--- src/rtl/fifo_rd_stream.sv ---
// Read-domain output stage of the async FIFO: pops words into a two-entry
// skid buffer, presents them as a registered valid/ready stream, and reports
// a registered fill level and almost-empty flag from the Gray pointers.
module fifo_rd_stream #(
  parameter int unsigned DATA_SIZE     = 8,
  parameter int unsigned ADDRESS_SIZE  = 4,
  parameter int unsigned AEMPTY_THRESH = 2
) (
  input  logic                    rclk,
  input  logic                    rrst_n,
  input  logic                    rempty,
  input  logic [DATA_SIZE-1:0]    rdata,
  input  logic [ADDRESS_SIZE:0]   read_ptr,
  input  logic [ADDRESS_SIZE:0]   rq2_write_ptr,
  output logic                    rinc,
  output logic [DATA_SIZE-1:0]    m_tdata,
  output logic                    m_tvalid,
  input  logic                    m_tready,
  output logic [ADDRESS_SIZE:0]   rlevel,
  output logic                    ralmost_empty
);

  localparam int unsigned PTR_W = ADDRESS_SIZE + 1;

  // Occupancy of the skid buffer: nothing, main only, main and skid.
  typedef enum logic [1:0] {
    S0 = 2'd0,
    S1 = 2'd1,
    S2 = 2'd2
  } state_t;

  state_t               r_state;
  state_t               w_state_nxt;
  logic [DATA_SIZE-1:0] r_main;
  logic [DATA_SIZE-1:0] r_skid;
  logic [DATA_SIZE-1:0] w_main_nxt;
  logic [DATA_SIZE-1:0] w_skid_nxt;
  logic                 r_tvalid;
  logic                 w_pop;
  logic                 w_acc;
  logic [PTR_W-1:0]     w_rbin;
  logic [PTR_W-1:0]     w_wbin;
  logic [PTR_W-1:0]     w_level;
  logic                 w_aempty;
  logic [PTR_W-1:0]     r_level;
  logic                 r_aempty;

  function automatic logic [PTR_W-1:0] gray2bin(input logic [PTR_W-1:0] g);
    logic [PTR_W-1:0] b;
    b[PTR_W-1] = g[PTR_W-1];
    for (int i = int'(PTR_W) - 2; i >= 0; i--) begin
      b[i] = b[i+1] ^ g[i];
    end
    return b;
  endfunction

  // Pop only from registered state so m_tready never reaches rinc.
  assign w_pop = !rempty && (r_state != S2);
  assign w_acc = r_tvalid && m_tready;

  // Next-state and next-data selection for the skid buffer.
  always_comb begin
    w_state_nxt = r_state;
    w_main_nxt  = r_main;
    w_skid_nxt  = r_skid;
    case (r_state)
      S0: begin
        if (w_pop) begin
          w_state_nxt = S1;
          w_main_nxt  = rdata;
        end
      end
      S1: begin
        if (w_pop && w_acc) begin
          w_main_nxt = rdata;
        end else if (w_pop) begin
          w_state_nxt = S2;
          w_skid_nxt  = rdata;
        end else if (w_acc) begin
          w_state_nxt = S0;
        end
      end
      S2: begin
        if (w_acc) begin
          w_state_nxt = S1;
          w_main_nxt  = r_skid;
        end
      end
      default: begin
        w_state_nxt = S0;
      end
    endcase
  end

  // Skid buffer state and data registers; reset discards held words.
  always_ff @(posedge rclk or negedge rrst_n) begin
    if (!rrst_n) begin
      r_state  <= S0;
      r_main   <= '0;
      r_skid   <= '0;
      r_tvalid <= 1'b0;
    end else begin
      r_state  <= w_state_nxt;
      r_main   <= w_main_nxt;
      r_skid   <= w_skid_nxt;
      r_tvalid <= (w_state_nxt != S0);
    end
  end

  // Modulo subtraction of binary pointers handles the MSB wrap.
  assign w_rbin   = gray2bin(read_ptr);
  assign w_wbin   = gray2bin(rq2_write_ptr);
  assign w_level  = w_wbin - w_rbin;
  assign w_aempty = (w_level <= PTR_W'(AEMPTY_THRESH));

  // Registered fill level and almost-empty flag.
  always_ff @(posedge rclk or negedge rrst_n) begin
    if (!rrst_n) begin
      r_level  <= '0;
      r_aempty <= 1'b1;
    end else begin
      r_level  <= w_level;
      r_aempty <= w_aempty;
    end
  end

  assign rinc          = w_pop;
  assign m_tdata       = r_main;
  assign m_tvalid      = r_tvalid;
  assign rlevel        = r_level;
  assign ralmost_empty = r_aempty;

endmodule

--- config.mk ---
export PLATFORM = asap7
export DESIGN_NAME = fifo_rd_stream
export DESIGN_NICKNAME = d
export VERILOG_FILES = /design/src/rtl/fifo_rd_stream.sv
export SDC_FILE = /design/constraint.sdc
export NUM_CORES = 1
export LEC_CHECK = 0
export BUFFER_PORTS_ARGS = -buffer_cell BUFx2_ASAP7_75t_R
export CAP_MARGIN = 20
export CORE_MARGIN = 1.5
export CORE_UTILIZATION = 42
export CORNER = BC
export CTS_CLUSTER_SIZE = 24
export DETAILED_ROUTE_END_ITERATION = 7
export PLACE_DENSITY = 0.65
export SLEW_MARGIN = 0
export SYNTH_ARGS = -nofsm -noshare
export SYNTH_HDL_FRONTEND = slang
export SYNTH_SLANG_ARGS = --single-unit
export TNS_END_PERCENT = 20
--- constraint.sdc ---
# times in ps, capacitances in fF
create_clock -name rclk -period 395 [get_ports rclk]
set_input_delay 98.75 -clock rclk [delete_from_list [all_inputs] [get_ports rclk]]
set_output_delay 98.75 -clock rclk [all_outputs]
set_load 1 [all_outputs]
==> run summary, run 1 <==
status: completed
GR Overflow Total: 0
slowest CP cell: XOR2x2
Distinct cells, synth: 26
CP peak stage delay: 35 ps
RSZ-0062 raised after global routing: false
clock tree buffer depth: 2
Worst Setup Path Type: input pin to flip-flop
DR WL M4: 29 um
die area: 107 sq um
WL/cell: 1.34 um
crit start category: input pin
Yosys reg bits: 25
Setup crit end kind: flip-flop
arrival time worst endpoint: 344 ps
xor-xnor portion of the synthesized cell area: 13.6%
Yosys top cell area share: 41.7%
Initial Util: 44.4%
leading area contributor after synthesis: DFFASRHQNx1
M3 wire len: 164 um
Setup-failing EPs final: 0
WL M2: 156 um
largest family of logic cells by synthesized area: compound AO/OA/AOI/OAI gates
Detail Placement HPWL: 292 um
async set-reset flop share out of synthesis: 100%
WP depth: 11
CTS resizes: 0
final cell count without fillers: 276
CTS Hold Buffers Added: 0
antenna cells: 0
syn avg cell area: 0.138 sq um
number of cells on the worst reg-to-reg path: 6
r2r setup slk: 196 ps
Max FO, Critical Path: 7
CTS Buf Count: 3
WL final: 369 um
worst slew pin tran: 111 ps
Max-Cap Viols: 0
ratio of cells with drive above 1 in the final layout: 32.1%
YS warnings: 1
global placer's final weighted congestion: 0.523
# IOs: 38
Horiz. Die Dim: 10.4 um
# DRC: 0
vias per inst: 5.55
Setup Skew: 1.59 ps
Commonest cells post-synth: AO21x1, INVx1, DFFASRHQNx1, NOR2x1, XNOR2x2
synthesized area: 22.7 sq um
first-pass GRT wire length: 614 um
sequential area share after synthesis: 41.7%
die height: 10.4 um
vias after detailed routing: 1532
CTS tree: built
root buffer cell: BUFx2
FP Rows: 26
pwr/cell area: 17100 nW/um^2
FF-to-FF Start: r_state[1]$_DFF_PN0_
clock slew at reported path FFs: 34 ps
f_max: 3.13 GHz
Final ANT Viol Nets: 0
core area: 51.2 sq um
number of global-route vias before repair: 1372
CP top delay family: XOR/XNOR gates
fillers: 308
Final Hold Violating Endpoints: 0
crit-path cells: BUFx2 > XOR2x2 > XNOR2x2 > XOR2x1 > AND2x2 > FAx1 > INVx1 > MAJx2 > AO21x1 > OA21x2 > XNOR2x2
worst vdd ir: 2.91 mV
combined buffer and inverter count along the critical path: 2
Lkg Pwr: 13.2 nW
drt initial violations: 20
H-tree levels: 1
largest net degree at the start of global routing: 26
Slew headroom: 65.4%
WP data required: 419 ps
Nets: 248
GRT Util Overall: 4.27%
setup_tns: 0 ps
hold path depth: 2
count leader, synth: AO21x1
worst hold path type: flip-flop to flip-flop
crit path capture: rlevel[4]$_DFF_PN0_
port buffer count: 37
Critical Path Start: rq2_write_ptr[4]
dominant cells by area after synthesis: DFFASRHQNx1, AO21x1, NOR2x1, XNOR2x2, INVx1
area delta synth->final: 22.2%
ys flop type: DFFASRHQNx1
post-placement cell count: 272
post-synthesis adder-cell area fraction: 2.06%
Reg-to-Reg End: m_tdata[4]$_DFFE_PN0P_
Pins Over Slew Limit: 0
clock period minus worst slack: 320 ps
# Post-CTS Setup Buffers: 0
Mapped Cells: 165
clock sinks: 25
TritonRoute pass-1 iters: 3
Worst-Skew Late Latency: 36 ps
Final Cycle Share: 81.0%
CP most frequent cell: XNOR2x2
simple logic cell fraction of the synthesized area: 17.0%
compound-gate portion of the synthesized area: 18.0%
-- flip-flops by register name (all words and copies together), names as in the netlist --
register,flops
r_state,2
ralmost_empty,1
m_tvalid,1
rlevel,5
m_tdata,8
r_skid,8
-- how the worst min path moves through the flow --
stage                                from               endpoint  slack [ps]
CTS                 r_skid[7]$_DFFE_PN0P_  r_skid[7]$_DFFE_PN0P_          51
global placement    r_skid[7]$_DFFE_PN0P_  r_skid[7]$_DFFE_PN0P_          49
finish              r_skid[7]$_DFFE_PN0P_  r_skid[7]$_DFFE_PN0P_          51
detailed placement  r_skid[7]$_DFFE_PN0P_  r_skid[7]$_DFFE_PN0P_          49
floorplan           r_skid[7]$_DFFE_PN0P_  r_skid[7]$_DFFE_PN0P_          48
global route        r_skid[7]$_DFFE_PN0P_  r_skid[7]$_DFFE_PN0P_          52
-- metal layers --
layer  GRT usage (%)  up-vias  part of all wire (%)
M7                 0        -                     0
M4              1.33       23                   7.9
M5              1.95        0                   4.9
M1                 -      609                     -
M6                 0        0                     0
M2              9.92      819                    42
M3              7.75       81                    44
-- report_power, final --
part | internal (mW) | switching, mW
clock network | 0.0122 | 0.0307
logic | 0.127 | 0.112
registers | 0.160 | 0.0317
total | 0.299 | 0.175
-- logic make-up (layout without fill, tap and decap cells) --
group                      count (synthesis)  in the layout
other                                      1             25
AOI/OAI and AO/OA                         41             41
adders and majority gates                  3              3
buffers and inverters                     32             67
and+or+nand+nor                           44             44
DFF                                       25             25
xor gates and xnor gates                  19             19
-- worst min-delay path, stage by stage, from the launching register on --
cell and delay, ps:
DFFASRHQNx1 42, INVx1 8, OA21x2 17
-- cell usage in the layout, fill, tap and decap left out, types with 5 or more instances in the layout --
cell	n
AND2x2	5
AND3x1	9
AO21x1	28
BUFx2	40
DFFASRHQNx1	25
INVx1	26
NOR2x1	25
OA21x2	5
TIEHIx1	25
XNOR2x2	13
-- final cells by class --
cell class / instances / area [sq um] / share of cell area (%)
tie: 25 / 1.09 / 3.94
tap: 52 / 1.52 / 5.47
multi-input combinational: 107 / 11.5 / 41.5
clock buffer: 3 / 0.219 / 0.789
timing repair buffer: 37 / 2.70 / 9.73
inverter: 26 / 1.14 / 4.10
sequential: 25 / 9.48 / 34.2
clock inverter: 1 / 0.0875 / 0.315
-- per-stage QoR --
stage	area (sq um)	setup slack [ps]	utilization (%)	hold slack (ps)	total power [mW]
4_1_cts	27.7	76.4	54.2	50.9	0.477
2_1_floorplan	23.8	61.2	-	48.1	0.387
3_5_place_dp	27.4	36.8	53.6	49.2	0.435
6_report	27.7	75.0	54.2	50.9	0.474
5_1_grt	27.7	71.2	54.2	52.3	0.493
3_3_place_gp	27.4	40.6	53.6	49.4	0.435
No activity file was read; power rests on OpenSTA's default activity.
==> inputs of run 2 (changes only) <==
Settings changed: PLACE_DENSITY 0.65 to 0.68.
Clock period 395 ps to 260 ps, I/O delays scaled along.
==> run 2 against run 1 <==
Count of clock-buffer cells in the layout rose by 1. Sequential power rose by 52%. Routed wire length fell by 0.81%. Largest power group unchanged. Highest routed layer unchanged.
==> run summary, run 2 (synthesis results as in run 1) <==
status: completed
# IOs: 38 (unchanged)
antenna cells: 0 (unchanged)
most common cell after layout, fill and taps aside: BUFx2
number of global-route vias before repair: 1496 (+9.0%)
core area: 51.2 sq um (unchanged)
Max FO, Critical Path: 4 (-3)
Detail Placement HPWL: 306 um (+4.5%)
Lkg Pwr: 14.7 nW (+11%)
# DRC: 0 (unchanged)
clock period minus worst slack: 254 ps
largest net degree at the start of global routing: 26 (unchanged)
worst vdd ir: 3.98 mV (+37%)
CTS tree: built
FP Rows: 26 (unchanged)
most frequent cells in the layout: BUFx2, AO21x1, INVx1
global placer's final weighted congestion: 0.493 (-5.7%)
FF-to-FF Start: r_state[1]$_DFF_PN0_
Max-Cap Viols: 0 (unchanged)
Initial Util: 44.4% (unchanged)
clock sinks: 25 (unchanged)
WL final: 366 um (-0.81%)
f_max: 3.93 GHz
clock tree buffer depth: 2 (unchanged)
GRT Util Overall: 4.31% (+0.034 points)
Setup crit end kind: flip-flop
crit start category: input pin
Final Hold Violating Endpoints: 0 (unchanged)
setup_tns: 0 ps (unchanged)
clock slew at reported path FFs: 29 ps (-6 ps)
setup ws final: 5.72 ps (-69.3 ps)
drt initial violations: 12 (-40%)
CP peak stage delay: 29 ps (-6 ps)
Pins Over Slew Limit: 0 (unchanged)
vias after detailed routing: 1560 (+1.8%)
H-tree levels: 1 (unchanged)
Final Cycle Share: 97.8%
Worst-Skew Late Latency: 35 ps (about the same)
DP Area: 29.0 sq um (+5.7%)
Worst Setup Path Type: input pin to flip-flop
first-pass GRT wire length: 630 um (+2.6%)
Slew headroom: 68.0% (+2.6 points)
r2r setup slk: 61 ps (-135 ps)
Final ANT Viol Nets: 0 (unchanged)
Setup Skew: 2.16 ps (+0.571 ps)
slowest CP cell: XNOR2x2
CTS Buf Count: 3 (unchanged)
die height: 10.4 um (unchanged)
vias per inst: 5.31 (-4.4%)
RSZ-0062 raised after global routing: false
Fin Hold WS: 35.5 ps (-15.4 ps)
WL/cell: 1.24 um (-6.9%)
WP data required: 283 ps (-136 ps)
GR Overflow Total: 0 (unchanged)
number of cells on the worst reg-to-reg path: 6 (unchanged)
pwr/cell area: 25800 nW/um^2 (+51%)
Setup-failing EPs final: 0 (unchanged)
Nets: 266 (+7.3%)
ratio of cells with drive above 1 in the final layout: 37.2% (+5.0 points)
TritonRoute pass-1 iters: 2 (-1)
port buffer count: 37 (unchanged)
worst hold path type: input pin to async pin
root buffer cell: BUFx2
arrival time worst endpoint: 277 ps (-67 ps)
die area: 107 sq um (unchanged)
Post-Place Setup Slack: -34.9 ps (-71.7 ps)
Horiz. Die Dim: 10.4 um (unchanged)
crit-path cells: BUFx2 > XOR2x2 > XNOR2x2 > XNOR2x2 > AND2x4 > FAx1 > INVx1 > BUFx3 > AND3x1 > OA211x2 > AOI211x1 > AOI211x1
Reg-to-Reg End: m_tdata[4]$_DFFE_PN0P_
final instance area: 29.5 sq um (+6.4%)
worst slew pin tran: 102 ps (-8.30 ps)
area delta synth->final: 30.0%
# Post-CTS Setup Buffers: 0 (unchanged)
[run 2: critical path: cells and delay by family]
kind / cells / cell delay [ps]
XOR/XNOR: 3 / 78
buffers and inverters: 3 / 47
AO/OA/AOI/OAI: 3 / 40
AND/OR/NAND/NOR: 2 / 30
adder cells (fa/ha/maj): 1 / 15
[run 2: per-layer routing]
metal  track usage [%]  vias up  wire length (um)
M1                   -      645                 -
M2                9.09      809               135
M3                8.60       88               180
M4                1.37       18                35
M5                1.91        0                13
M6                   0        0                 0
M7                   0        -                 0
[run 2: worst max-delay path by stage]
stage / start / endpoint
6_report: read_ptr[4] / ralmost_empty$_DFF_PN1_
5_1_grt: read_ptr[4] / ralmost_empty$_DFF_PN1_
4_1_cts: read_ptr[3] / ralmost_empty$_DFF_PN1_
3_5_place_dp: read_ptr[3] / ralmost_empty$_DFF_PN1_
3_3_place_gp: read_ptr[3] / ralmost_empty$_DFF_PN1_
2_1_floorplan: rq2_write_ptr[2] / rlevel[4]$_DFF_PN0_
[run 2: area by class of cell]
class	count	area (sq um)
clock buffer	4	0.452
inverter	26	1.14
tap	52	1.52
tie	25	1.09
timing repair buffer	55	4.27
sequential	25	9.48
multi-input combinational	107	11.6
fill	293	21.7
[run 2: stage by stage]
step | instances | utilization [%] | power, mW
floorplan | 189 | - | 0.588
global placement | 290 | 56.7 | 0.679
detailed placement | 290 | 56.7 | 0.682
CTS | 294 | 57.5 | 0.764
global route | 294 | 57.7 | 0.789
finish | 294 | 57.7 | 0.760
[run 2: power breakdown]
part | internal [mW] | switching, mW
Combinational | 0.211 | 0.175
Sequential | 0.242 | 0.0474
Clock | 0.0419 | 0.0423
[run 2: repair_timing]
item,in CTS,in global routing
hold buffers,0,0
gates resized for setup,0,1
endpoints found under the setup margin,0,2
==> inputs of run 3 (changes only) <==
Settings changed: BUFFER_PORTS_ARGS -buffer_cell BUFx2_ASAP7_75t_R to -buffer_cell BUFx3_ASAP7_75t_R.
==> run 3 against run 2 <==
Sequential share of layout area is 0.52 points lower. Hold slack lost 6.3 ps. First-iteration DRC count up 83%. Critical endpoint unchanged.
==> run summary, run 3 (synthesis results as in run 1) <==
WL M2: 138 um (+2.2%)
die area: 107 sq um (unchanged)
WL final: 365 um (-0.27%)
RSZ-0062 raised after global routing: false
Pins Over Slew Limit: 0 (unchanged)
# IOs: 38 (unchanged)
number of global-route vias before repair: 1463 (-2.2%)
clock tree buffer depth: 2 (unchanged)
most frequent cells in the layout: BUFx3, AO21x1, INVx1
root buffer cell: BUFx2
most common cell after layout, fill and taps aside: BUFx3
Horiz. Die Dim: 10.4 um (unchanged)
Max-Cap Viols: 0 (unchanged)
CTS Buf Count: 3 (unchanged)
GRT Util Overall: 4.27% (-0.032 points)
worst hold path type: input pin to async pin
Setup-failing EPs final: 0 (unchanged)
H-tree levels: 1 (unchanged)
CTS resizes: 0 (unchanged)
Final Cycle Share: 98.0% (+0.18 points)
ratio of cells with drive above 1 in the final layout: 37.2% (unchanged)
Setup crit end kind: flip-flop
Post-Place Setup Slack: -33.3 ps (+1.57 ps)
setup_tns: 0 ps (unchanged)
GR Overflow Total: 0 (unchanged)
M3 wire len: 175 um (-2.8%)
arrival time worst endpoint: 277 ps (about the same)
Final Hold Violating Endpoints: 0 (unchanged)
clock sinks: 25 (unchanged)
clock slew at reported path FFs: 29 ps (about the same)
CTS tree: built
CTS Hold Buffers Added: 0 (unchanged)
Worst Setup Path Type: input pin to flip-flop
clock period minus worst slack: 255 ps (+0.464 ps)
vias after detailed routing: 1550 (-0.64%)
worst slew pin tran: 101 ps (-0.961 ps)
largest net degree at the start of global routing: 26 (unchanged)
global placer's final weighted congestion: 0.506 (+2.6%)
DR WL M4: 37 um (+5.7%)
WL/cell: 1.24 um (-0.27%)
# Post-CTS Setup Buffers: 0 (unchanged)
TritonRoute pass-1 iters: 2 (unchanged)
status: completed
setup ws final: 5.26 ps (-0.464 ps)
FP Rows: 26 (unchanged)
final core occ: 58.6% (+0.94 points)
Setup Skew: 2.89 ps (+0.731 ps)
area delta synth->final: 32.1%
drt initial violations: 22 (+10)
Max FO, Critical Path: 4 (unchanged)
Worst-Skew Late Latency: 36 ps (about the same)
port buffer count: 37 (unchanged)
Slew headroom: 68.3% (+0.30 points)
Detail Placement HPWL: 304 um (-0.39%)
antenna cells: 0 (unchanged)
WP data required: 282 ps (about the same)
f_max: 3.93 GHz (-0.18%)
vias per inst: 5.27 (-0.64%)
post-placement cell count: 290 (unchanged)
pwr/cell area: 26000 nW/um^2 (+0.75%)
Lkg Pwr: 15.5 nW (+4.9%)
# DRC: 0 (unchanged)
final cell count without fillers: 294 (unchanged)
Fin Hold WS: 29.2 ps (-6.29 ps)
Final ANT Viol Nets: 0 (unchanged)
core area: 51.2 sq um (unchanged)
Initial Util: 44.4% (unchanged)
Nets: 266 (unchanged)
crit start category: input pin
first-pass GRT wire length: 613 um (-2.7%)
die height: 10.4 um (unchanged)
worst vdd ir: 3.89 mV (-2.3%)
fillers: 276 (-5.8%)
run 3: worst paths after layout:
| check | start | to | slack, ps | cells after the start |
|---|---|---|---|---|
| setup reg to reg | r_state[1]$_DFF_PN0_ | m_tdata[1]$_DFFE_PN0P_ | 60 | 6 |
| min in group rclk | rdata[1] | r_skid[1]$_DFFE_PN0P_ | 38 | 2 |
| max in group asynchronous | rrst_n | ralmost_empty$_DFF_PN1_ | 201 | 1 |
| hold / removal | rrst_n | m_tdata[7]$_DFFE_PN0P_ | 29 | 1 |
| setup / recovery | read_ptr[3] | ralmost_empty$_DFF_PN1_ | 5 | 12 |
| hold reg to reg | r_skid[7]$_DFFE_PN0P_ | r_skid[7]$_DFFE_PN0P_ | 50 | 2 |
run 3: layout make-up:
type,count,area [sq um],share of cell area (%)
tap,52,1.52,5.06
timing repair buffer,55,4.81,16.0
clock buffer,4,0.452,1.51
inverter,26,1.14,3.79
sequential,25,9.48,31.6
tie,25,1.09,3.65
multi-input combinational,107,11.5,38.4
run 3: through the flow:
step / area (sq um) / power, mW
finish: 30.0 / 0.778
floorplan: 23.8 / 0.588
CTS: 30.0 / 0.785
global placement: 29.5 / 0.699
detailed placement: 29.5 / 0.702
global route: 30.0 / 0.810
run 3: critical path, cell delays in order:
cell and delay (ps):
BUFx3 11, XOR2x2 25, XNOR2x2 29, XNOR2x2 23
AND2x2 16, FAx1 16, INVx1 18, BUFx3 16
AND3x1 16, OA211x2 19, AOI211x1 9, AOI211x1 13
run 3: routing by layer:
layer | track usage (%) | share of wire, % | vias up
M1 | - | - | 645
M2 | 9.06 | 38 | 803
M3 | 8.40 | 48 | 83
M4 | 1.55 | 10 | 19
M5 | 1.83 | 3.6 | 0
M6 | 0 | 0 | 0
M7 | 0 | 0 | -
run 3: power by group:
part | switching [mW] | leakage (nW) | internal (mW) | total (mW)
Sequential | 0.0479 | 2.89 | 0.242 | 0.290
Clock | 0.0421 | 0.359 | 0.0419 | 0.0840
Combinational | 0.176 | 12.2 | 0.228 | 0.404
